### src/rtl/ccff_bitstream_loader_if.sv
// Word handshake between a bitstream source and ccff_bitstream_loader.
// The host drives din/din_valid; the loader answers with din_ready.
interface ccff_bitstream_loader_if;
    logic [7:0] din;
    logic       din_valid;
    logic       din_ready;

    modport master (
        output din,
        output din_valid,
        input  din_ready
    );

    modport slave (
        input  din,
        input  din_valid,
        output din_ready
    );
endinterface

### src/rtl/ccff_bitstream_loader.sv
// Serializes 8-bit bitstream words MSB-first onto a configuration-chain head, gating the chain clock per bit.
// Optional running CRC-16-CCITT of delivered bits is built when CCFF_LOADER_CRC_EN is defined.
module ccff_bitstream_loader #(
    parameter int CHAIN_LEN = 64,
    parameter int CNT_W     = $clog2(CHAIN_LEN + 1)
) (
    input  logic                      prog_clk,
    input  logic                      pReset,
    input  logic                      start,
    input  logic                      abort,
    ccff_bitstream_loader_if.slave    s_in,
    output logic                      ccff_head,
    output logic                      prog_clk_en,
    output logic                      busy,
    output logic                      done,
    output logic [CNT_W-1:0]          bits_loaded,
    output logic [15:0]               crc_out
);

    typedef enum logic [1:0] {
        S_IDLE = 2'd0,
        S_LOAD = 2'd1,
        S_DONE = 2'd2
    } state_t;

    // Wide enough for bit_count + bits_left without wrapping, even for tiny chains.
    localparam int FILL_W = CNT_W + 4;

    state_t           r_state;
    logic [7:0]       r_shreg;
    logic [3:0]       r_bits_left;
    logic [CNT_W-1:0] r_bit_count;
    logic             r_ccff_head;
    logic             r_prog_clk_en;

    state_t           w_state_next;
    logic [7:0]       w_shreg_next;
    logic [3:0]       w_bits_left_next;
    logic [CNT_W-1:0] w_bit_count_next;
    logic             w_ccff_head_next;
    logic             w_prog_clk_en_next;

    logic [FILL_W-1:0] w_fill;
    logic              w_din_ready;
    logic              w_pop;
    logic              w_accept;
    logic              w_start_ok;

    assign w_fill      = FILL_W'(r_bit_count) + FILL_W'(r_bits_left);
    assign w_din_ready = (r_state == S_LOAD) && (r_bits_left <= 4'd1)
                         && (w_fill < FILL_W'(CHAIN_LEN));
    assign w_pop       = (r_state == S_LOAD) && (r_bits_left != 4'd0)
                         && (r_bit_count < CNT_W'(CHAIN_LEN));
    assign w_accept    = s_in.din_valid && w_din_ready;
    assign w_start_ok  = start && (r_state != S_LOAD);

    always_comb begin
        w_state_next       = r_state;
        w_shreg_next       = r_shreg;
        w_bits_left_next   = r_bits_left;
        w_bit_count_next   = r_bit_count;
        w_ccff_head_next   = 1'b0;
        w_prog_clk_en_next = 1'b0;

        if (abort) begin
            w_state_next     = S_IDLE;
            w_shreg_next     = 8'h00;
            w_bits_left_next = 4'd0;
            w_bit_count_next = '0;
        end else begin
            case (r_state)
                S_IDLE, S_DONE: begin
                    if (w_start_ok) begin
                        w_state_next     = S_LOAD;
                        w_shreg_next     = 8'h00;
                        w_bits_left_next = 4'd0;
                        w_bit_count_next = '0;
                    end
                end
                S_LOAD: begin
                    if (w_pop) begin
                        w_ccff_head_next   = r_shreg[7];
                        w_prog_clk_en_next = 1'b1;
                        w_shreg_next       = {r_shreg[6:0], 1'b0};
                        w_bits_left_next   = r_bits_left - 4'd1;
                        w_bit_count_next   = r_bit_count + CNT_W'(1);
                        // Unused LSBs of a partial final word are dropped here.
                        if (r_bit_count == CNT_W'(CHAIN_LEN - 1)) begin
                            w_state_next     = S_DONE;
                            w_bits_left_next = 4'd0;
                        end
                    end
                    // Overrides the pop update so the next word follows without a bubble.
                    if (w_accept) begin
                        w_shreg_next     = s_in.din;
                        w_bits_left_next = 4'd8;
                    end
                end
                default: begin
                    w_state_next = S_IDLE;
                end
            endcase
        end
    end

    always_ff @(posedge prog_clk or posedge pReset) begin
        if (pReset) begin
            r_state       <= S_IDLE;
            r_shreg       <= 8'h00;
            r_bits_left   <= 4'd0;
            r_bit_count   <= '0;
            r_ccff_head   <= 1'b0;
            r_prog_clk_en <= 1'b0;
        end else begin
            r_state       <= w_state_next;
            r_shreg       <= w_shreg_next;
            r_bits_left   <= w_bits_left_next;
            r_bit_count   <= w_bit_count_next;
            r_ccff_head   <= w_ccff_head_next;
            r_prog_clk_en <= w_prog_clk_en_next;
        end
    end

`ifdef CCFF_LOADER_CRC_EN
    localparam logic [15:0] CRC_POLY = 16'h1021;

    logic [15:0] r_crc;
    logic [15:0] w_crc_next;
    logic [15:0] w_crc_step;
    logic        w_crc_fb;

    // One MSB-first CRC step using the bit being popped this cycle.
    assign w_crc_fb      = r_crc[15] ^ r_shreg[7];
    assign w_crc_step[0] = w_crc_fb;
    generate
        for (genvar gi = 1; gi < 16; gi++) begin : g_crc
            assign w_crc_step[gi] = r_crc[gi-1] ^ (w_crc_fb & CRC_POLY[gi]);
        end
    endgenerate

    always_comb begin
        w_crc_next = r_crc;
        if (!abort) begin
            if (w_start_ok) begin
                w_crc_next = 16'hFFFF;
            end else if (w_pop) begin
                w_crc_next = w_crc_step;
            end
        end
    end

    always_ff @(posedge prog_clk or posedge pReset) begin
        if (pReset) begin
            r_crc <= 16'h0000;
        end else begin
            r_crc <= w_crc_next;
        end
    end

    assign crc_out = r_crc;
`else
    assign crc_out = 16'h0000;
`endif

    assign s_in.din_ready = w_din_ready;
    assign ccff_head      = r_ccff_head;
    assign prog_clk_en    = r_prog_clk_en;
    assign busy           = (r_state == S_LOAD);
    assign done           = (r_state == S_DONE);
    assign bits_loaded    = r_bit_count;

endmodule
### src/flat_wrapper.sv
// flat-port wrapper written by rule: the top's interface ports become plain ports
module ccff_bitstream_loader_flat 
#(
    parameter int CHAIN_LEN = 64,
    parameter int CNT_W     = $clog2(CHAIN_LEN + 1)
)
  (prog_clk, pReset, start, abort, ccff_head, prog_clk_en, busy, done, bits_loaded, crc_out, s_in_din, s_in_din_valid, s_in_din_ready);
  ccff_bitstream_loader_if s_in_i ();
  input  logic prog_clk;
  input  logic pReset;
  input  logic start;
  input  logic abort;
  output logic ccff_head;
  output logic prog_clk_en;
  output logic busy;
  output logic done;
  output logic [CNT_W-1:0] bits_loaded;
  output logic [15:0] crc_out;
  input wire logic [$bits(s_in_i.din)-1:0] s_in_din;
  input wire logic [$bits(s_in_i.din_valid)-1:0] s_in_din_valid;
  output wire logic [$bits(s_in_i.din_ready)-1:0] s_in_din_ready;
  assign s_in_i.din = s_in_din;
  assign s_in_i.din_valid = s_in_din_valid;
  assign s_in_din_ready = s_in_i.din_ready;
  ccff_bitstream_loader #(.CHAIN_LEN(CHAIN_LEN), .CNT_W(CNT_W)) u_core (.prog_clk(prog_clk), .pReset(pReset), .start(start), .abort(abort), .s_in(s_in_i), .ccff_head(ccff_head), .prog_clk_en(prog_clk_en), .busy(busy), .done(done), .bits_loaded(bits_loaded), .crc_out(crc_out));
endmodule
### config.mk
export PLATFORM = ihp-sg13g2
export DESIGN_NAME = ccff_bitstream_loader_flat
export DESIGN_NICKNAME = d
export VERILOG_FILES = /design/src/rtl/ccff_bitstream_loader_if.sv /design/src/rtl/ccff_bitstream_loader.sv /design/src/flat_wrapper.sv
export SDC_FILE = /design/constraint.sdc
export NUM_CORES = 1
export LEC_CHECK = 0
export BUFFER_PORTS_ARGS = -buffer_cell sg13g2_buf_2
export CORE_UTILIZATION = 30
export DETAILED_ROUTE_END_ITERATION = 16
export MAX_ROUTING_LAYER = Metal4
export SLEW_MARGIN = 20
export SYNTH_ARGS = -nofsm -noshare
export SYNTH_HDL_FRONTEND = slang
export SYNTH_SLANG_ARGS = --single-unit
### constraint.sdc
create_clock -name prog_clk -period 2.5 [get_ports prog_clk]
set_input_delay 0.5 -clock prog_clk [delete_from_list [all_inputs] [get_ports prog_clk]]
set_output_delay 0.5 -clock prog_clk [all_outputs]
set_load 0.02 [all_outputs]
### ihp-sg13g2_excerpts/config.mk
# Some lines of ihp-sg13g2/config.mk
# A value set with ?= is a default, which the design's own settings replace.
export DONT_USE_CELLS += \
sg13g2_lgcp_1 \
sg13g2_sighold \
sg13g2_slgcp_1 \
sg13g2_dfrbp_2
export CORE_MARGIN ?= 17.5
export PLACE_DENSITY ?= 0.65
export MIN_ROUTING_LAYER    ?= Metal2
export MAX_ROUTING_LAYER    ?= Metal5
### ihp-sg13g2_excerpts/tech.lef
# Some lines of ihp-sg13g2/lef/sg13g2_tech.lef
LAYER Metal2
  TYPE ROUTING ;
  DIRECTION VERTICAL ;
  PITCH 0.48 ;
  WIDTH 0.20 ;
END Metal2
LAYER Metal3
  TYPE ROUTING ;
  DIRECTION HORIZONTAL ;
  PITCH 0.42 ;
  WIDTH 0.20 ;
END Metal3
LAYER Metal4
  TYPE ROUTING ;
  DIRECTION VERTICAL ;
  PITCH 0.48 ;
  WIDTH 0.20 ;
END Metal4
LAYER Metal5
  TYPE ROUTING ;
  DIRECTION HORIZONTAL ;
  PITCH 0.42 ;
  WIDTH 0.20 ;
END Metal5
# Some lines of ihp-sg13g2/lef/sg13g2_stdcell.lef
SITE CoreSite
  CLASS CORE ;
  SIZE 0.48 BY 3.78 ;
END CoreSite
### ihp-sg13g2_excerpts/setRC.tcl
# Some lines of ihp-sg13g2/setRC.tcl
# Resistance in kohm and capacitance in pF, per um of wire. Final timing uses extracted values instead.
set_layer_rc -layer Metal2 -resistance 2.53519E-03 -capacitance 1.69121E-04
set_layer_rc -layer Metal3 -resistance 1.54329E-03 -capacitance 1.82832E-04
set_layer_rc -layer Metal4 -resistance 6.31424E-04 -capacitance 1.66454E-04
set_layer_rc -layer Metal5 -resistance 6.84051E-04 -capacitance 8.57431E-05
set_wire_rc -signal -resistance 2.07259E-03 -capacitance 1.73072E-04
set_wire_rc -clock -resistance 2.48603E-03 -capacitance 1.44812E-04
### ihp-sg13g2_excerpts/cells.lib
/* An excerpt, not the whole library; the values are those that the flow read. Cells: for some kinds
   of gate, the type with the most instances after synthesis of the first run. It also covers part
   of the worst setup path after layout of the first run. Some of that path's arcs have their delay
   table, with only the index points near the path's slews and loads. The other tables are samples,
   cut to their first index points. Other cells, attributes and tables are omitted. */
/* ihp-sg13g2/lib/sg13g2_stdcell_typ_1p20V_25C.lib */
library (sg13g2_stdcell_typ_1p20V_25C) {
  delay_model : table_lookup;
  capacitive_load_unit (1,pf);
  leakage_power_unit : "1pW";
  time_unit : "1ns";
  voltage_unit : "1V";
  input_threshold_pct_fall : 50;
  input_threshold_pct_rise : 50;
  nom_temperature : 25;
  nom_voltage : 1.2;
  output_threshold_pct_fall : 50;
  output_threshold_pct_rise : 50;
  slew_lower_threshold_pct_fall : 20;
  slew_lower_threshold_pct_rise : 20;
  slew_upper_threshold_pct_fall : 80;
  slew_upper_threshold_pct_rise : 80;
  operating_conditions (sg13g2_stdcell_typ_1p20V_25C) {
    process : 1;
    temperature : 25;
    voltage : 1.2;
  }
  power_lut_template (POWER_7x7ds1) {
    variable_1 : input_transition_time;
    variable_2 : total_output_net_capacitance;
  }
  lu_table_template (TIMING_DELAY_7x7ds1) {
    variable_1 : input_net_transition;
    variable_2 : total_output_net_capacitance;
  }
  power_lut_template (passive_POWER_7x1ds1) {
    variable_1 : input_transition_time;
  }
  cell (sg13g2_a21oi_1) {
    area : 9.072;
    pin (Y) {
      direction : "output";
      function : "!((A1*A2)+B1)";
      max_capacitance : 0.3;
      timing () {
        related_pin : "A2";
        timing_sense : negative_unate;
        timing_type : combinational;
        cell_fall (TIMING_DELAY_7x7ds1) {
          index_1 ("0.174, 0.3294");
          index_2 ("0.001, 0.0234");
          values ( \
            "0.0914559, 0.207923", \
            "0.117786, 0.261257" \
          );
        }
      }
    }
    pin (A1) {
      direction : "input";
      capacitance : 0.00301392;
      rise_capacitance : 0.00298592;
      fall_capacitance : 0.00304192;
    }
    pin (A2) {
      direction : "input";
      capacitance : 0.00304949;
      rise_capacitance : 0.00309582;
      fall_capacitance : 0.00300316;
    }
    pin (B1) {
      direction : "input";
      capacitance : 0.00287829;
      rise_capacitance : 0.0029488;
      fall_capacitance : 0.00280779;
    }
  }
  cell (sg13g2_buf_1) {
    area : 7.2576;
    cell_leakage_power : 110.317;
    pin (X) {
      direction : "output";
      function : "A";
      max_capacitance : 0.3;
    }
    pin (A) {
      direction : "input";
      capacitance : 0.00226339;
      rise_capacitance : 0.00229273;
      fall_capacitance : 0.00223405;
    }
  }
  cell (sg13g2_buf_2) {
    area : 9.072;
    pin (X) {
      direction : "output";
      function : "A";
      max_capacitance : 0.6;
      timing () {
        related_pin : "A";
        timing_sense : positive_unate;
        timing_type : combinational;
        cell_fall (TIMING_DELAY_7x7ds1) {
          index_1 ("0.0186, 0.0966");
          index_2 ("0.001, 0.0468");
          values ( \
            "0.0610477, 0.122568", \
            "0.0973287, 0.160149" \
          );
        }
      }
    }
    pin (A) {
      direction : "input";
      capacitance : 0.00261926;
      rise_capacitance : 0.002663;
      fall_capacitance : 0.00257552;
    }
  }
  cell (sg13g2_dfrbpq_1) {
    area : 48.9888;
    cell_leakage_power : 510.516;
    pin (Q) {
      direction : "output";
      function : "IQ";
      max_capacitance : 0.3;
      timing () {
        related_pin : "CLK";
        timing_sense : non_unate;
        timing_type : rising_edge;
        cell_rise (TIMING_DELAY_7x7ds1) {
          index_1 ("0.0186, 0.0966");
          index_2 ("0.0234, 0.039, 0.0648");
          values ( \
            "0.221556, 0.264872, 0.336742", \
            "0.259702, 0.303134, 0.374646" \
          );
        }
      }
    }
    pin (CLK) {
      direction : "input";
      capacitance : 0.00276968;
      rise_capacitance : 0.00296935;
      fall_capacitance : 0.00253673;
      internal_power () {
        rise_power (passive_POWER_7x1ds1) {
          index_1 ("0.0186, 0.0966");
          values ( \
            "0.0110468, 0.0106605" \
          );
        }
      }
    }
    pin (D) {
      direction : "input";
      capacitance : 0.00141962;
      rise_capacitance : 0.00140953;
      fall_capacitance : 0.00142972;
    }
    pin (RESET_B) {
      direction : "input";
      capacitance : 0.00508666;
      rise_capacitance : 0.00509659;
      fall_capacitance : 0.00507838;
    }
    ff (IQ,IQN) {
      clear : "RESET_B'";
      clocked_on : "CLK";
      next_state : "D";
    }
  }
  cell (sg13g2_nand2_1) {
    area : 7.2576;
    pin (Y) {
      direction : "output";
      function : "!(A*B)";
      max_capacitance : 0.3;
      timing () {
        related_pin : "A";
        timing_sense : negative_unate;
        timing_type : combinational;
        cell_fall (TIMING_DELAY_7x7ds1) {
          index_1 ("0.0186, 0.0966, 0.174");
          index_2 ("0.001, 0.0234, 0.039");
          values ( \
            "0.0301493, 0.124142, 0.187883", \
            "0.0529312, 0.165599, 0.230177", \
            "0.0657727, 0.201198, 0.27019" \
          );
        }
      }
    }
    pin (A) {
      direction : "input";
      capacitance : 0.00288593;
      rise_capacitance : 0.00292764;
      fall_capacitance : 0.00284422;
    }
    pin (B) {
      direction : "input";
      capacitance : 0.00297812;
      rise_capacitance : 0.00309603;
      fall_capacitance : 0.0028602;
    }
  }
  cell (sg13g2_nor2_1) {
    area : 7.2576;
    pin (Y) {
      direction : "output";
      function : "!(A+B)";
      max_capacitance : 0.3;
      timing () {
        related_pin : "A";
        timing_sense : negative_unate;
        timing_type : combinational;
        cell_rise (TIMING_DELAY_7x7ds1) {
          index_1 ("0.0966, 0.174");
          index_2 ("0.001, 0.0234");
          values ( \
            "0.0656106, 0.20404", \
            "0.078468, 0.231196" \
          );
        }
      }
    }
    pin (A) {
      direction : "input";
      capacitance : 0.00304068;
      rise_capacitance : 0.00301218;
      fall_capacitance : 0.00306918;
    }
    pin (B) {
      direction : "input";
      capacitance : 0.00291906;
      rise_capacitance : 0.00299277;
      fall_capacitance : 0.00284534;
    }
  }
  cell (sg13g2_o21ai_1) {
    area : 9.072;
    cell_leakage_power : 126.64;
    pin (Y) {
      direction : "output";
      function : "!((A1+A2)*B1)";
      max_capacitance : 0.3;
      internal_power () {
        related_pin : "B1";
        rise_power (POWER_7x7ds1) {
          index_1 ("0.0186, 0.0966");
          index_2 ("0.001, 0.0234");
          values ( \
            "0.00172614, 0.00224959", \
            "0.00156982, 0.00200902" \
          );
        }
      }
    }
    pin (A1) {
      direction : "input";
      capacitance : 0.00337155;
      rise_capacitance : 0.00346418;
      fall_capacitance : 0.00327892;
    }
    pin (A2) {
      direction : "input";
      capacitance : 0.0033406;
      rise_capacitance : 0.00352754;
      fall_capacitance : 0.00315366;
    }
    pin (B1) {
      direction : "input";
      capacitance : 0.00320963;
      rise_capacitance : 0.00329962;
      fall_capacitance : 0.00311964;
    }
  }
}
* After elaboration in Yosys (flattened, before gate mapping)
Cells that the tools add are included.
** Storage, ports and cells
- Output and inout bits :: 28
- Register bits after elaboration :: 23
- Bits of input ports :: 13
- Word-level logic and storage cells :: 59
** Cells by class
- $lt $le $gt $ge :: 3
- Reductions and logical operators :: 13
- Add/sub/neg operators :: 3
- Equality and inequality tests :: 8
- Multiplexer cells :: 26
** Operators by type and width (count)
- 8-bit two-way mux :: 4
- 7-bit two-way mux :: 3
- 4-bit two-way mux :: 5
- 8-bit one-hot mux with 2 select lines :: 1
- 7-bit one-hot mux with 2 select lines :: 1
- 11-bit by 7-bit less-than comparator with 1-bit output, second input constant :: 1
- 3-bit by 2-bit inequality test with 1-bit output, second input constant :: 3
- 3-bit AND reduction :: 3
- 7-bit by 4-bit adder with 8-bit output :: 1
- 2-bit two-way mux :: 4
- 4-bit one-hot mux with 2 select lines :: 1
- 7-bit by 1-bit adder with 7-bit output, second input constant :: 1
- 7-bit by 6-bit equality test with 1-bit output, second input constant :: 1
- 7-bit less-than comparator, second input constant :: 1
- 1-bit logical AND :: 6
- 1-bit two-way mux :: 6
- 4-bit by 1-bit less-or-equal comparator with 1-bit output, second input constant :: 1
- 4-bit by 2-bit inequality test with 1-bit output, second input constant :: 1
- 2-bit one-hot mux with 2 select lines :: 1
- 4-bit nonzero test :: 1
- 4-bit by 1-bit subtractor with 4-bit output, second input constant :: 1
- 3-bit nonzero test :: 1
- 2-bit by 1-bit equality test with 1-bit output, second input constant :: 1
- 2-bit equality test, second input constant :: 1
- 3 further kinds :: 3

* Logic depth before layout (Yosys ltp)
Gate-level depths: netlist of the first run.
- Depth after elaboration :: 7
- Gate-level depth with buffers :: 7

* Worst setup path before layout of the first run
Ideal clock, no wire load.
- Path type :: register to output
- Start :: reg u_core.r_bit_count[2] (netlist: u_core.bits_loaded[2])
- End :: out s_in_din_ready
- Buffers on the path :: 0
- Slack :: 1.293 ns
- Cell stages (with the launch flop) :: 4
- Data arrival time :: 0.707 ns
- Required time :: 2.000 ns
- Path through :: dfrbpq_1 nand4_1 nor2_1 a21oi_1
** Between the ends
- Longest elaborated chain between the ends :: 3
** Ends and longest elaborated chain
- from (decl) :: RTL line ccff_bitstream_loader.sv:32 : logic [CNT_W-1:0] r_bit_count;
- from (signal assigned) :: RTL line ccff_bitstream_loader.sv:118 : r_bit_count <= w_bit_count_next;
- 7-bit by 4-bit adder with 8-bit output :: RTL line ccff_bitstream_loader.sv:49 : assign w_fill = FILL_W'(r_bit_count) + FILL_W'(r_bits_left);
- 11-bit by 7-bit less-than comparator with 1-bit output :: RTL line ccff_bitstream_loader.sv:51 : && (w_fill < FILL_W'(CHAIN_LEN));
- 1-bit logical AND :: RTL line ccff_bitstream_loader.sv:51
- to (decl) :: RTL line flat_wrapper.sv:21 : output wire logic [$bits(s_in_i.din_ready)-1:0] s_in_din_ready;
No other way between the ends.

* Final worst setup path of the first run
- Start :: reg u_core.r_bit_count[0] (netlist: u_core.bits_loaded[0])
- End :: out s_in_din_ready
Same word-level chain as after synthesis.

* Cells and area after synthesis of the first run, for the excerpt's cell types
** Instances and area
- dfrbpq_1 :: count 23, area of all instances 1126.7 um2
- o21ai_1 :: count 21, area of all instances 190.5 um2
- buf_1 :: count 16, area of all instances 116.1 um2
- nand2_1 :: count 9, area of all instances 65.3 um2
- nor2_1 :: count 6, area of all instances 43.5 um2
- a21oi_1 :: count 5, area of all instances 45.4 um2
- buf_2 :: count 3, area of all instances 27.2 um2
- other types (21) :: count 58, area of all instances 623.8 um2
- all cells :: count 141, area of all instances 2238.6 um2

* Worst setup path after layout of the first run, arc by arc
Loads are pin plus wire capacitance. Wire resistance can move a delay away from a plain table lookup.
** Start of the path
- Path type :: register to output
- Clock arrival at the launching flip-flop :: 0.1945 ns
** Arc by arc
- dfrbpq_1 :: pins CLK->Q, transitions rise->rise, wire delay to the input 0.0000 ns, slew at the input 0.0479 ns, output load 0.0303 pF, arc delay 0.2547 ns
- nand2_1 :: pins A->Y, transitions rise->fall, wire delay to the input 0.0007 ns, slew at the input 0.1286 ns, output load 0.0133 pF, arc delay 0.1251 ns
- nor2_1 :: pins A->Y, transitions fall->rise, wire delay to the input 0.0001 ns, slew at the input 0.1020 ns, output load 0.0206 pF, arc delay 0.1881 ns
- a21oi_1 :: pins A2->Y, transitions rise->fall, wire delay to the input 0.0002 ns, slew at the input 0.1881 ns, output load 0.0086 pF, arc delay 0.1344 ns
- buf_2 :: pins A->X, transitions fall->fall, wire delay to the input 0.0001 ns, slew at the input 0.0860 ns, output load 0.0235 pF, arc delay 0.1230 ns
** End of the path
- Data arrival time :: 1.0213 ns
- Required time :: 2.0000 ns
- Slack :: 0.9787 ns

==> run summary, run 1 <==
The number of antenna violations at the first check in global routing came out at 0. After detailed routing, the number of remaining DRC violations is 0. In this run the tool buffered the top-level ports with 24 buffer cells.

Power spread over the standard cell area amounts to 295 nW/um^2. The clock arrives with 6.58 ps of skew. The routed layout has 1015 vias. The worst setup path is of the register to output port kind.

VDD sags by at most 1.14 mV. The combined area of the multi-input logic cells is 865 um^2. The later pin in the worst-skew pair is clocked with a latency of 190 ps. The number of antenna-violating nets in the routed design is 0. The share of final-layout standard cells stronger than drive strength 1 was 0.205.

The maximum frequency from static timing analysis was 0.657 GHz; the final period demand of the worst path was 1520 ps. The library cell used most frequently in the layout, excluding fill and tap cells, is sg13g2_buf_2. TritonCTS built the clock tree.

For the number of nets in the final layout, the log shows 190. Across the run, the number of max-cap violations was 0. The worst min-delay path class was register to register. The number of global-route vias before repair was 1063; the max-fanout violation count was 0.

The floorplan step set the die width to 121 um. Share of the core filled with cells in the final layout: 0.354. The area taken by flip-flops and latches is 1130 um^2, and the chip height is 121 um. Setup violations remaining at the end of the flow were counted as 0.

The tools report the detailed-routed wire length on Metal3 as 2020 um. The run finished with clean final reports. Deepest level of the CTS H-tree: 2.

Half-perimeter wire length of the detailed placement result: 3360 um. The placeable core region is 7150 um^2, and the area of the mapped netlist is 2240 um^2. The repair_antennas step left the layout with diodes totalling 0. In this run the core area contains 22 standard-cell rows. For this design the top-level I/O count stands at 41.

For the worst flop-to-flop path, the logic depth is 7. The maximum fanout count along the critical path is 7, and the total power after layout is 748 uW. The floorplan step defined a die boundary enclosing 14700 um^2. For the number of instances in the synthesized netlist, the log shows 141. Post-CTS repair changed the size of 0 cells. The clock buffer count from CTS is 5, and the area growth from synthesis to final layout is 13.1%. After detailed routing, the average wire length per cell comes to 24.3 um. The run gives 4270 um as the total detailed-routing wirelength. For the number of max-slew violations in the final report, the log shows 0.

The clock transition at the registers of the reported paths came out at 50 ps. The total global routing track utilization was 0.0568. Number of library cell types mapped by synthesis: 28.

After clock tree synthesis, the flow added hold-fix buffers numbering 0. The count of warnings emitted by yosys is 1, and the endpoint arrival time on the critical path is 1020 ps. The run gives 4 as the total iterations of the first detailed-routing run. The first global-routing pass estimated 6620 um of wire.

The congestion estimate from routability-driven global placement came to 0.625. The worst setup path is captured at an output port. For this floorplan the total number of well-tap instances is 0. The placed cell count came out at 170. The portion of the clock cycle consumed by the worst path in the final layout works out to 0.609. For this design the static power due to leakage is 298 nW. In the layout the commonest cells are sg13g2_buf_2 (24), sg13g2_dfrbpq_1 (23), sg13g2_o21ai_1 (21), sg13g2_tielo (16), sg13g2_buf_1 (11).

The logs give 471 for the number of fill cells in the layout and 0 for the number of hold violations in the final report. The tools report the residual overflow from global routing as 0. Setup repair after global routing left no endpoint under its margin. Counting along the longest clock path gives a buffer depth of 2.

The average size of a mapped cell is 15.9 um^2. For the Metal2 layer wirelength in the final routing, the log shows 2200 um. The logs give 42 for the iteration-0 DRC count of the detailed router and 0.313 for the initial cell density of the core.

The logs give 2000 ps for the critical path data required time and 9 for the largest net degree at the start of global routing. Flip-flop and latch count after synthesis: 23. The final instance count without filler cells is 176.

STA classifies the critical path startpoint as a register. The logs give 0.503 for the fraction of the yosys area taken by sequential cells and 44 um for the total length of routed Metal4 wires. The via count normalized by instance count was 5.77; the number of setup buffers added after CTS was 0. The worst relative slew slack was 0.913; the hold-critical path depth was 1. The clock tree root driver cell is sg13g2_buf_4.

Summed over all failing endpoints, the final setup total negative slack is 0 ps. The clock net in this run drives a total of 23 sinks. For the pin with the worst max-slew slack, the measured transition is 218 ps.
## sequential cells by signal, summed over array words and instances, names as in the netlist
name,cells
u_core.ccff_head,1
u_core.bits_loaded,7
u_core.r_bits_left,4
u_core.r_state,2
u_core.r_shreg,8
u_core.prog_clk_en,1
## report_power, final
| part | total, mW | switching, mW | internal [mW] |
|---|---|---|---|
| Combinational | 0.0733 | 0.0487 | 0.0246 |
| Clock | 0.157 | 0.0817 | 0.0750 |
| Sequential | 0.517 | 0.00764 | 0.510 |
| Total | 0.748 | 0.138 | 0.609 |
## cells in the mapped netlist
cell             number  area share
sg13g2_nand2b_1       3       0.012
sg13g2_or4_1          1      0.0065
sg13g2_a21oi_2        1      0.0065
sg13g2_nand3_1        9       0.036
sg13g2_nor4_2         1      0.0097
sg13g2_nand2b_2       1      0.0065
sg13g2_a21oi_1        5       0.020
sg13g2_nor2b_1        3       0.012
sg13g2_nor2_1         6       0.019
sg13g2_a22oi_1        9       0.044
sg13g2_or2_1          2      0.0081
sg13g2_nand2_1        9       0.029
sg13g2_buf_2          3       0.012
sg13g2_a21o_1         3       0.017
sg13g2_and4_1         1      0.0065
sg13g2_o21ai_1       21       0.085
sg13g2_tielo          1      0.0032
sg13g2_nor3_1         2      0.0081
sg13g2_inv_1          5       0.012
sg13g2_and2_1         4       0.016
sg13g2_nand3b_1       2       0.011
sg13g2_buf_8          2       0.021
sg13g2_buf_1         16       0.052
sg13g2_nor2_2         1      0.0049
sg13g2_nand4_1        4       0.019
sg13g2_inv_4          2      0.0097
sg13g2_nor3_2         1      0.0073
sg13g2_dfrbpq_1      23        0.50
## cells by family after synthesis
kind of cell / Yosys count / synth area share
and+or+nand+nor: 50 / 0.214
DFF: 23 / 0.503
AOI/OAI and AO/OA: 39 / 0.172
other: 1 / 0.00324
buffers and inverters: 28 / 0.107
## cell type report
type,instances,area share
flip-flops and latches,23,0.445
tie cells,16,0.0458
clock buffers,5,0.0287
inverters,7,0.0193
clock inverters,1,0.00215
multi-input cells,89,0.342
repair buffers,35,0.117
## stage by stage
step | setup slack, ps | hold WS (ps) | cell area [um^2]
after CTS | 972 | 283 | 2530
final | 979 | 282 | 2530
after detailed placement | 931 | 271 | 2450
after global routing | 857 | 293 | 2530
after global placement | 977 | 277 | 2450
after floorplan | 1290 | 256 | 2350
## final timing paths
path | startpoint | end | slack, ps
worst max register to register | u_core.r_bits_left[0] | u_core.r_shreg[4] | 1220
worst min-delay path | u_core.r_shreg[7] | u_core.ccff_head | 280
worst max-delay path | u_core.bits_loaded[0] | s_in_din_ready | 980
worst min register to register | u_core.r_shreg[7] | u_core.ccff_head | 280
min in group asynchronous | pReset | u_core.bits_loaded[2] | 540
max in group asynchronous | pReset | u_core.prog_clk_en | 1460
## critical path: stages (launching register included)
cell and delay [ps]:
sg13g2_dfrbpq_1 250, sg13g2_nand2_1 130, sg13g2_nor2_1 190, sg13g2_a21oi_1 130, sg13g2_buf_2 120
## layer usage
layer / part of all wire / up-vias / global-route usage
Metal5: 0 / - / -
Metal4: 0.010 / 0 / 0
Metal3: 0.47 / 14 / 0.0682
Metal2: 0.52 / 451 / 0.0989
Metal1: - / 550 / -
(Power assumes the default switching activity.)
==> run 2, diff against run 1 <==
- clock period: 2.5 -> 1.4 ns (I/O delays scaled with it)
==> run summary, run 2 (same netlist as run 1, synthesis figures left out) <==
For the part of the power in combinational logic, the log shows 0.101 (was 0.098). Total power per unit cell area: 521 nW/um^2 (was 295 nW/um^2). The final period demand of the worst path was 1260 ps; the number of buffers inserted by port buffering was 24 (unchanged). The highest cell delay on the worst timing path was 250 ps (about the same); the setup-violating endpoint count in the final report was 0 (unchanged). The clock transition at the registers of the reported paths was 40 ps (was 50 ps); the number of fill cells in the layout was 479 (was 471).

The net switching component of the power came out at 239 uW (was 138 uW). The run gives 254 ps (was 282 ps) as the worst hold slack across all endpoints. The wire length of the first global-routing pass came out at 6660 um (was 6620 um). Capturing point of the worst reg2reg path: u_core.r_shreg[6] (was u_core.r_shreg[4]). The maximum fanout count along the critical path is 7 (unchanged). The actual slew at the worst max-slew pin is 227 ps (was 218 ps), and the Metal2 layer wirelength in the final routing is 2190 um (was 2200 um). The critical path data required time was 1120 ps (was 2000 ps); the total detailed-routing wirelength was 4240 um (was 4270 um). The logs give 0.204 (was 0.210) for the fraction of power consumed by the clock network and 0 (unchanged) for the count of maximum capacitance violations. The worst min-delay path class is primary input to register (was register to register). The tools report the placer's final routability congestion estimate as 0.625 (about the same).

The logs give 0 (unchanged) for the antenna diode count and 0.791 GHz for the maximum frequency from static timing analysis. The switching power as a share of total power was 0.180 (was 0.185). The most frequent standard cell in the layout excluding fill and tap cells was sg13g2_buf_2 (unchanged). The number of flip-flops under the largest register name works out to 8 (unchanged). The average wire per standard cell is 23.8 um (was 24.3 um), and the worst relative slew slack is 0.909 (was 0.913). The run gives 37 (was 42) as the iteration-0 DRC count of the detailed router. The nature of the critical path endpoint is an output port (unchanged). The share of final-layout standard cells stronger than drive strength 1 came out at 0.208 (was 0.205). The share of the core filled with cells in the final layout was 0.357 (was 0.354). The clock tree root driver cell is sg13g2_buf_4 (unchanged).

For the deepest level of the CTS H-tree, the log shows 2 (unchanged). Register with the most flip-flops: u_core.r_shreg (unchanged). For the clock buffer count from CTS, the log shows 5 (unchanged). The topmost layer with routed signal wires is Metal4 (unchanged). Worst min-delay path startpoint: s_in_din[7] (was u_core.r_shreg[7]).

The tools report the post-cts repair resize count as 0 (unchanged). The largest buffer count on any clock path is 2 (unchanged), and the chip height is 121 um (unchanged). The portion of the clock cycle consumed by the worst path in the final layout is 0.903.

The number of cells on the worst reg-to-reg path came out at 6 (was 7). The number of max-slew violations in the final report came out at 0 (unchanged). The tools report the peak supply drop as 2.09 mV (was 1.14 mV). The run finished with clean final reports. The logs give 1084 (was 1063) for the number of global-route vias before repair and 980 ps (was 1020 ps) for the endpoint arrival time on the critical path. For the share of total power in sequential cells, the log shows 0.694 (was 0.692). The total global routing track utilization was 0.0574 (was 0.0568); the leakage power summed over all cells was 295 nW (was 298 nW).

The via count normalized by instance count is 5.81 (was 5.77), and the count of hold buffers inserted by post-cts repair is 0 (unchanged). The run gives 210 ps (was 1220 ps) as the worst setup slack for register-to-register paths. The total iterations of the first detailed-routing run was 4 (unchanged). The clock skew was 3.75 ps (was 6.58 ps). The tools report the detailed-routed wire length on Metal3 as 1970 um (was 2020 um). For the largest net degree at the start of global routing, the log shows 9 (unchanged). Leading cell types in the layout, fill and taps excluded: sg13g2_buf_2 (25), sg13g2_dfrbpq_1 (23), sg13g2_o21ai_1 (21), sg13g2_tielo (16), sg13g2_buf_1 (12) (was sg13g2_buf_2 (24), sg13g2_dfrbpq_1 (23), sg13g2_o21ai_1 (21), sg13g2_tielo (16), sg13g2_buf_1 (11)).

The number of tap cells inserted came out at 0 (unchanged). Placeable core region: 7150 um^2 (unchanged). Overall via count from detail_route: 1035 (was 1015).

TritonCTS built the clock tree. For the combined area of the multi-input logic cells, the log shows 865 um^2 (unchanged). The startpoint of the worst register-to-register path was u_core.r_bits_left[1] (was u_core.r_bits_left[0]). The CTS sink count was 23 (unchanged). Total negative setup slack: 0 ps (unchanged). The number of rows in the core area came out at 22 (unchanged). The horizontal extent of the die came out at 121 um (unchanged). The number of antenna violations at the first check in global routing is 0 (unchanged), and the cell-internal power is 1.09 mW (was 609 uW).

The I/O pin count is 41 (unchanged), and the max-fanout violation count is 0 (unchanged). The tools report the number of setup buffers added after CTS as 0 (unchanged). End point of the critical path: s_in_din_ready (unchanged). The number of hold violations in the final report came out at 0 (unchanged). Area growth from synthesis to final layout: 13.9% (was 13.1%). The number of nets in the final layout was 192 (was 190); the DRC violation count after routing was 0 (unchanged).

The slowest cell on the critical path was sg13g2_dfrbpq_1 (unchanged). The half-perimeter wire length of the detailed placement result is 3340 um (was 3360 um), and the clock insertion delay at the later pin of the skew report is 190 ps (about the same). Total length of routed Metal4 wires: 82 um (was 44 um).

Class of the most critical setup path: register to output port (unchanged). Startpoint class of the critical path: a register (unchanged). CP cell instances: nand4_1 -> nor2_1 -> a21oi_1 -> buf_2 (was nand2_1 -> nor2_1 -> a21oi_1 -> buf_2). Area taken by flip-flops and latches: 1130 um^2 (unchanged). Setup repair after global routing left no endpoint under its margin. The logs give 14700 um^2 (unchanged) for the area enclosed by the die boundary and 0 (unchanged) for the residual overflow from global routing. The tools report the number of antenna-violating nets in the routed design as 0 (unchanged). The start point of the critical path is u_core.bits_loaded[4] (was u_core.bits_loaded[0]). Initial cell density of the core: 0.313 (unchanged).
[run 2: worst min path at each step]
stage,endpoint,slack [ps],cells after the start
final,u_core.r_shreg[7],250,3
after global routing,u_core.r_shreg[7],240,3
after CTS,u_core.r_shreg[7],250,3
after detailed placement,u_core.ccff_head,270,1
after global placement,u_core.ccff_head,270,1
after floorplan,u_core.ccff_head,260,1
[run 2: power groups by stage]
stage               registers [mW]  clock network [mW]  logic [mW]
floorplan                    0.934                   0       0.103
global placement             0.933                   0       0.133
CTS                          0.922               0.280       0.134
detailed placement           0.934                   0       0.133
finish                       0.923               0.271       0.135
global route                 0.923               0.308       0.152
[run 2: stage by stage]
step,setup WS [ps],instances,power [mW],instance area (um^2)
after floorplan,351,156,1.04,2350
after global placement,204,172,1.07,2470
after detailed placement,182,172,1.07,2470
after CTS,105,178,1.34,2550
after global routing,2.18,178,1.38,2550
final,136,178,1.33,2550
[run 2: worst max-delay path, delay by kind of cell, from the launching register on]
kind / cells / cell delay [ps]
simple gates: 2 / 290
flops: 1 / 250
compound gates: 1 / 130
buf+inv: 1 / 120
[run 2: final cells by class]
cell class              instances  area share
inverters                       7      0.0192
multi-input cells              89       0.340
clock buffers                   5      0.0285
clock inverters                 1     0.00214
tie cells                      16      0.0456
repair buffers                 37       0.123
flip-flops and latches         23       0.442
[run 2: routing by layer]
| metal | GRT usage | vias up |
|---|---|---|
| Metal1 | - | 556 |
| Metal5 | - | - |
| Metal4 | 0 | 0 |
| Metal3 | 0.0654 | 15 |
| Metal2 | 0.104 | 464 |
==> run 3, diff against run 2 <==
- CORE_ASPECT_RATIO: default -> 0.75
- CORE_MARGIN: default -> 20
- TNS_END_PERCENT: default -> 50
==> run summary, run 3 (same netlist as run 1, synthesis figures left out) <==
The run finished with clean final reports. The leakage power summed over all cells is 295 nW (about the same). The peak supply drop was 2.90 mV (was 2.09 mV). Number of tap cells inserted: 0 (unchanged). The run gives 0 ps (unchanged) as the total negative setup slack. Total global routing track utilization: 0.0540 (was 0.0574). End of the worst hold path: u_core.r_shreg[4] (was u_core.r_shreg[7]).

The actual slew at the worst max-slew pin was 234 ps (was 227 ps). Most frequent standard cell in the layout excluding fill and tap cells: sg13g2_buf_2 (unchanged). The logs give 0 (unchanged) for the antenna diode count and 3500 um (was 3340 um) for the half-perimeter wire length of the detailed placement result. The logs give 2 (unchanged) for the largest buffer count on any clock path and 1120 ps (about the same) for the critical path data required time. The register with the most flip-flops is u_core.r_shreg (unchanged). The total power per unit cell area is 523 nW/um^2 (was 521 nW/um^2).

The number of antenna-violating nets in the routed design was 0 (unchanged); the post-cts repair resize count was 0 (unchanged). The number of hold violations in the final report was 0 (unchanged). Maximum frequency from static timing analysis: 0.802 GHz (was 0.791 GHz). The run gives 1074 (was 1084) as the number of global-route vias before repair. The largest net degree at the start of global routing is 9 (unchanged), and the wire length of the first global-routing pass is 6650 um (was 6660 um). The run gives 2110 um (was 1970 um) as the detailed-routed wire length on Metal3.

The via count normalized by instance count works out to 5.67 (was 5.81). The number of rows in the core area was 19 (was 22). Leading cell types in the layout, fill and taps excluded: sg13g2_buf_2 (24), sg13g2_dfrbpq_1 (23), sg13g2_o21ai_1 (21), sg13g2_tielo (16), sg13g2_buf_1 (13) (was sg13g2_buf_2 (25), sg13g2_dfrbpq_1 (23), sg13g2_o21ai_1 (21), sg13g2_tielo (16), sg13g2_buf_1 (12)). The logs give 26 um (was 82 um) for the total length of routed Metal4 wires and 40 (was 37) for the iteration-0 DRC count of the detailed router.

The startpoint class of the critical path was a register (unchanged). The run gives 41 (unchanged) as the I/O pin count. The setup-violating endpoint count in the final report was 0 (unchanged).

The final period demand of the worst path is 1250 ps (was 1260 ps). The number of max-slew violations in the final report was 0 (unchanged); the portion of the clock cycle consumed by the worst path in the final layout was 0.891 (was 0.903). The class of the most critical setup path was register to output port (unchanged). The worst setup slack for register-to-register paths was 180 ps (was 210 ps); the total detailed-routing wirelength was 4310 um (was 4240 um).

The share of the core filled with cells in the final layout was 0.357 (about the same); the area growth from synthesis to final layout was 13.8% (was 13.9%). The clock skew came out at 4.11 ps (was 3.75 ps). The clock tree root driver cell was sg13g2_buf_4 (unchanged). The area enclosed by the die boundary is 16000 um^2 (was 14700 um^2), and the number of cells on the worst reg-to-reg path is 6 (unchanged). The worst min-delay path startpoint was s_in_din[4] (was s_in_din[7]). The number of fill cells in the layout was 476 (was 479). Initial cell density of the core: 0.314 (was 0.313). DRC violation count after routing: 0 (unchanged). Placeable core region: 7140 um^2 (was 7150 um^2).

The worst relative slew slack is 0.907 (was 0.909). The total power after layout is 1.33 mW (about the same), and the share of final-layout standard cells stronger than drive strength 1 is 0.202 (was 0.208). TritonCTS built the clock tree. The count of maximum capacitance violations was 0 (unchanged). Placer's final routability congestion estimate: 0.633 (was 0.625). The logs give 168 ps (was 182 ps) for the worst setup slack before clock tree synthesis and 970 ps (was 980 ps) for the endpoint arrival time on the critical path.

The average wire per standard cell is 24.2 um (was 23.8 um). The number of setup buffers added after CTS came out at 0 (unchanged). Setup repair after global routing left no endpoint under its margin. The number of antenna violations at the first check in global routing is 0 (unchanged), and the maximum fanout count along the critical path is 6 (was 7).

The number of buffers inserted by port buffering was 24 (unchanged); the count of hold buffers inserted by post-cts repair was 0 (unchanged). Chip height: 115 um (was 121 um). The worst min-delay path class was primary input to register (unchanged). The hold-critical path depth came out at 3 (unchanged). The tools report the start point of the critical path as u_core.bits_loaded[2] (was u_core.bits_loaded[4]). The run gives 4 (unchanged) as the total iterations of the first detailed-routing run. The CTS sink count is 23 (unchanged), and the number of flip-flops under the largest register name is 8 (unchanged).

The clock buffer count from CTS was 5 (unchanged); the placed cell count was 172 (unchanged). The horizontal extent of the die was 140 um (was 121 um). The run gives 0 (unchanged) as the residual overflow from global routing. The tools report the worst setup margin as 152 ps (was 136 ps). The final instance count without filler cells was 178 (unchanged); the Metal2 layer wirelength in the final routing was 2180 um (was 2190 um). The tools report the capturing point of the worst reg2reg path as u_core.r_shreg[2] (was u_core.r_shreg[6]).

The max-fanout violation count is 0 (unchanged). For the clock insertion delay at the later pin of the skew report, the log shows 190 ps (about the same). The number of nets in the final layout was 192 (unchanged); the overall via count from detail_route was 1009 (was 1035). The startpoint of the worst register-to-register path is u_core.r_bits_left[1] (unchanged).

Deepest level of the CTS H-tree: 2 (unchanged). The nature of the critical path endpoint was an output port (unchanged). Clock transition at the registers of the reported paths: 50 ps (was 40 ps).
==> run 3: report_power, final <==
part / switching [mW] / internal [mW] / total, mW
registers: 0.0115 / 0.911 / 0.922
clock network: 0.140 / 0.134 / 0.274
logic: 0.0898 / 0.0451 / 0.135
==> run 3: critical path, stage by stage (launching register included) <==
cell and delay, ps:
sg13g2_dfrbpq_1 240, sg13g2_nand4_1 140, sg13g2_nor2_1 180, sg13g2_a21oi_1 100, sg13g2_buf_2 110
==> run 3: metal layers <==
metal	vias up	part of all wire	GRT usage
Metal1	555	-	-
Metal2	447	0.51	0.0846
Metal3	7	0.49	0.0707
Metal4	0	0.0060	0
Metal5	-	0	-
==> run 3: worst max path at each step <==
stage                       endpoint  depth (start not counted)  slack [ps]
2_1_floorplan  u_core.r_bits_left[2]                          5         350
3_3_place_gp   u_core.bits_loaded[2]                          6         210
3_5_place_dp   u_core.bits_loaded[2]                          6         170
4_1_cts               s_in_din_ready                          4         130
5_1_grt               s_in_din_ready                          4          50
6_report              s_in_din_ready                          4         150
==> run 3: metrics by stage <==
stage / instance area [um^2] / hold WS [ps]
floorplan: 2350 / 256
global placement: 2470 / 274
detailed placement: 2470 / 273
CTS: 2550 / 239
global route: 2550 / 241
finish: 2550 / 245
==> run 3: cell type report <==
class / count / area (um^2) / area share
Multi-Input combinational cell: 89 / 865 / 0.340
Sequential cell: 23 / 1130 / 0.442
Tie cell: 16 / 116 / 0.0456
Clock buffer: 5 / 72.6 / 0.0285
Inverter: 7 / 49.0 / 0.0192
Timing Repair Buffer: 37 / 312 / 0.123
Clock inverter: 1 / 5.44 / 0.00214
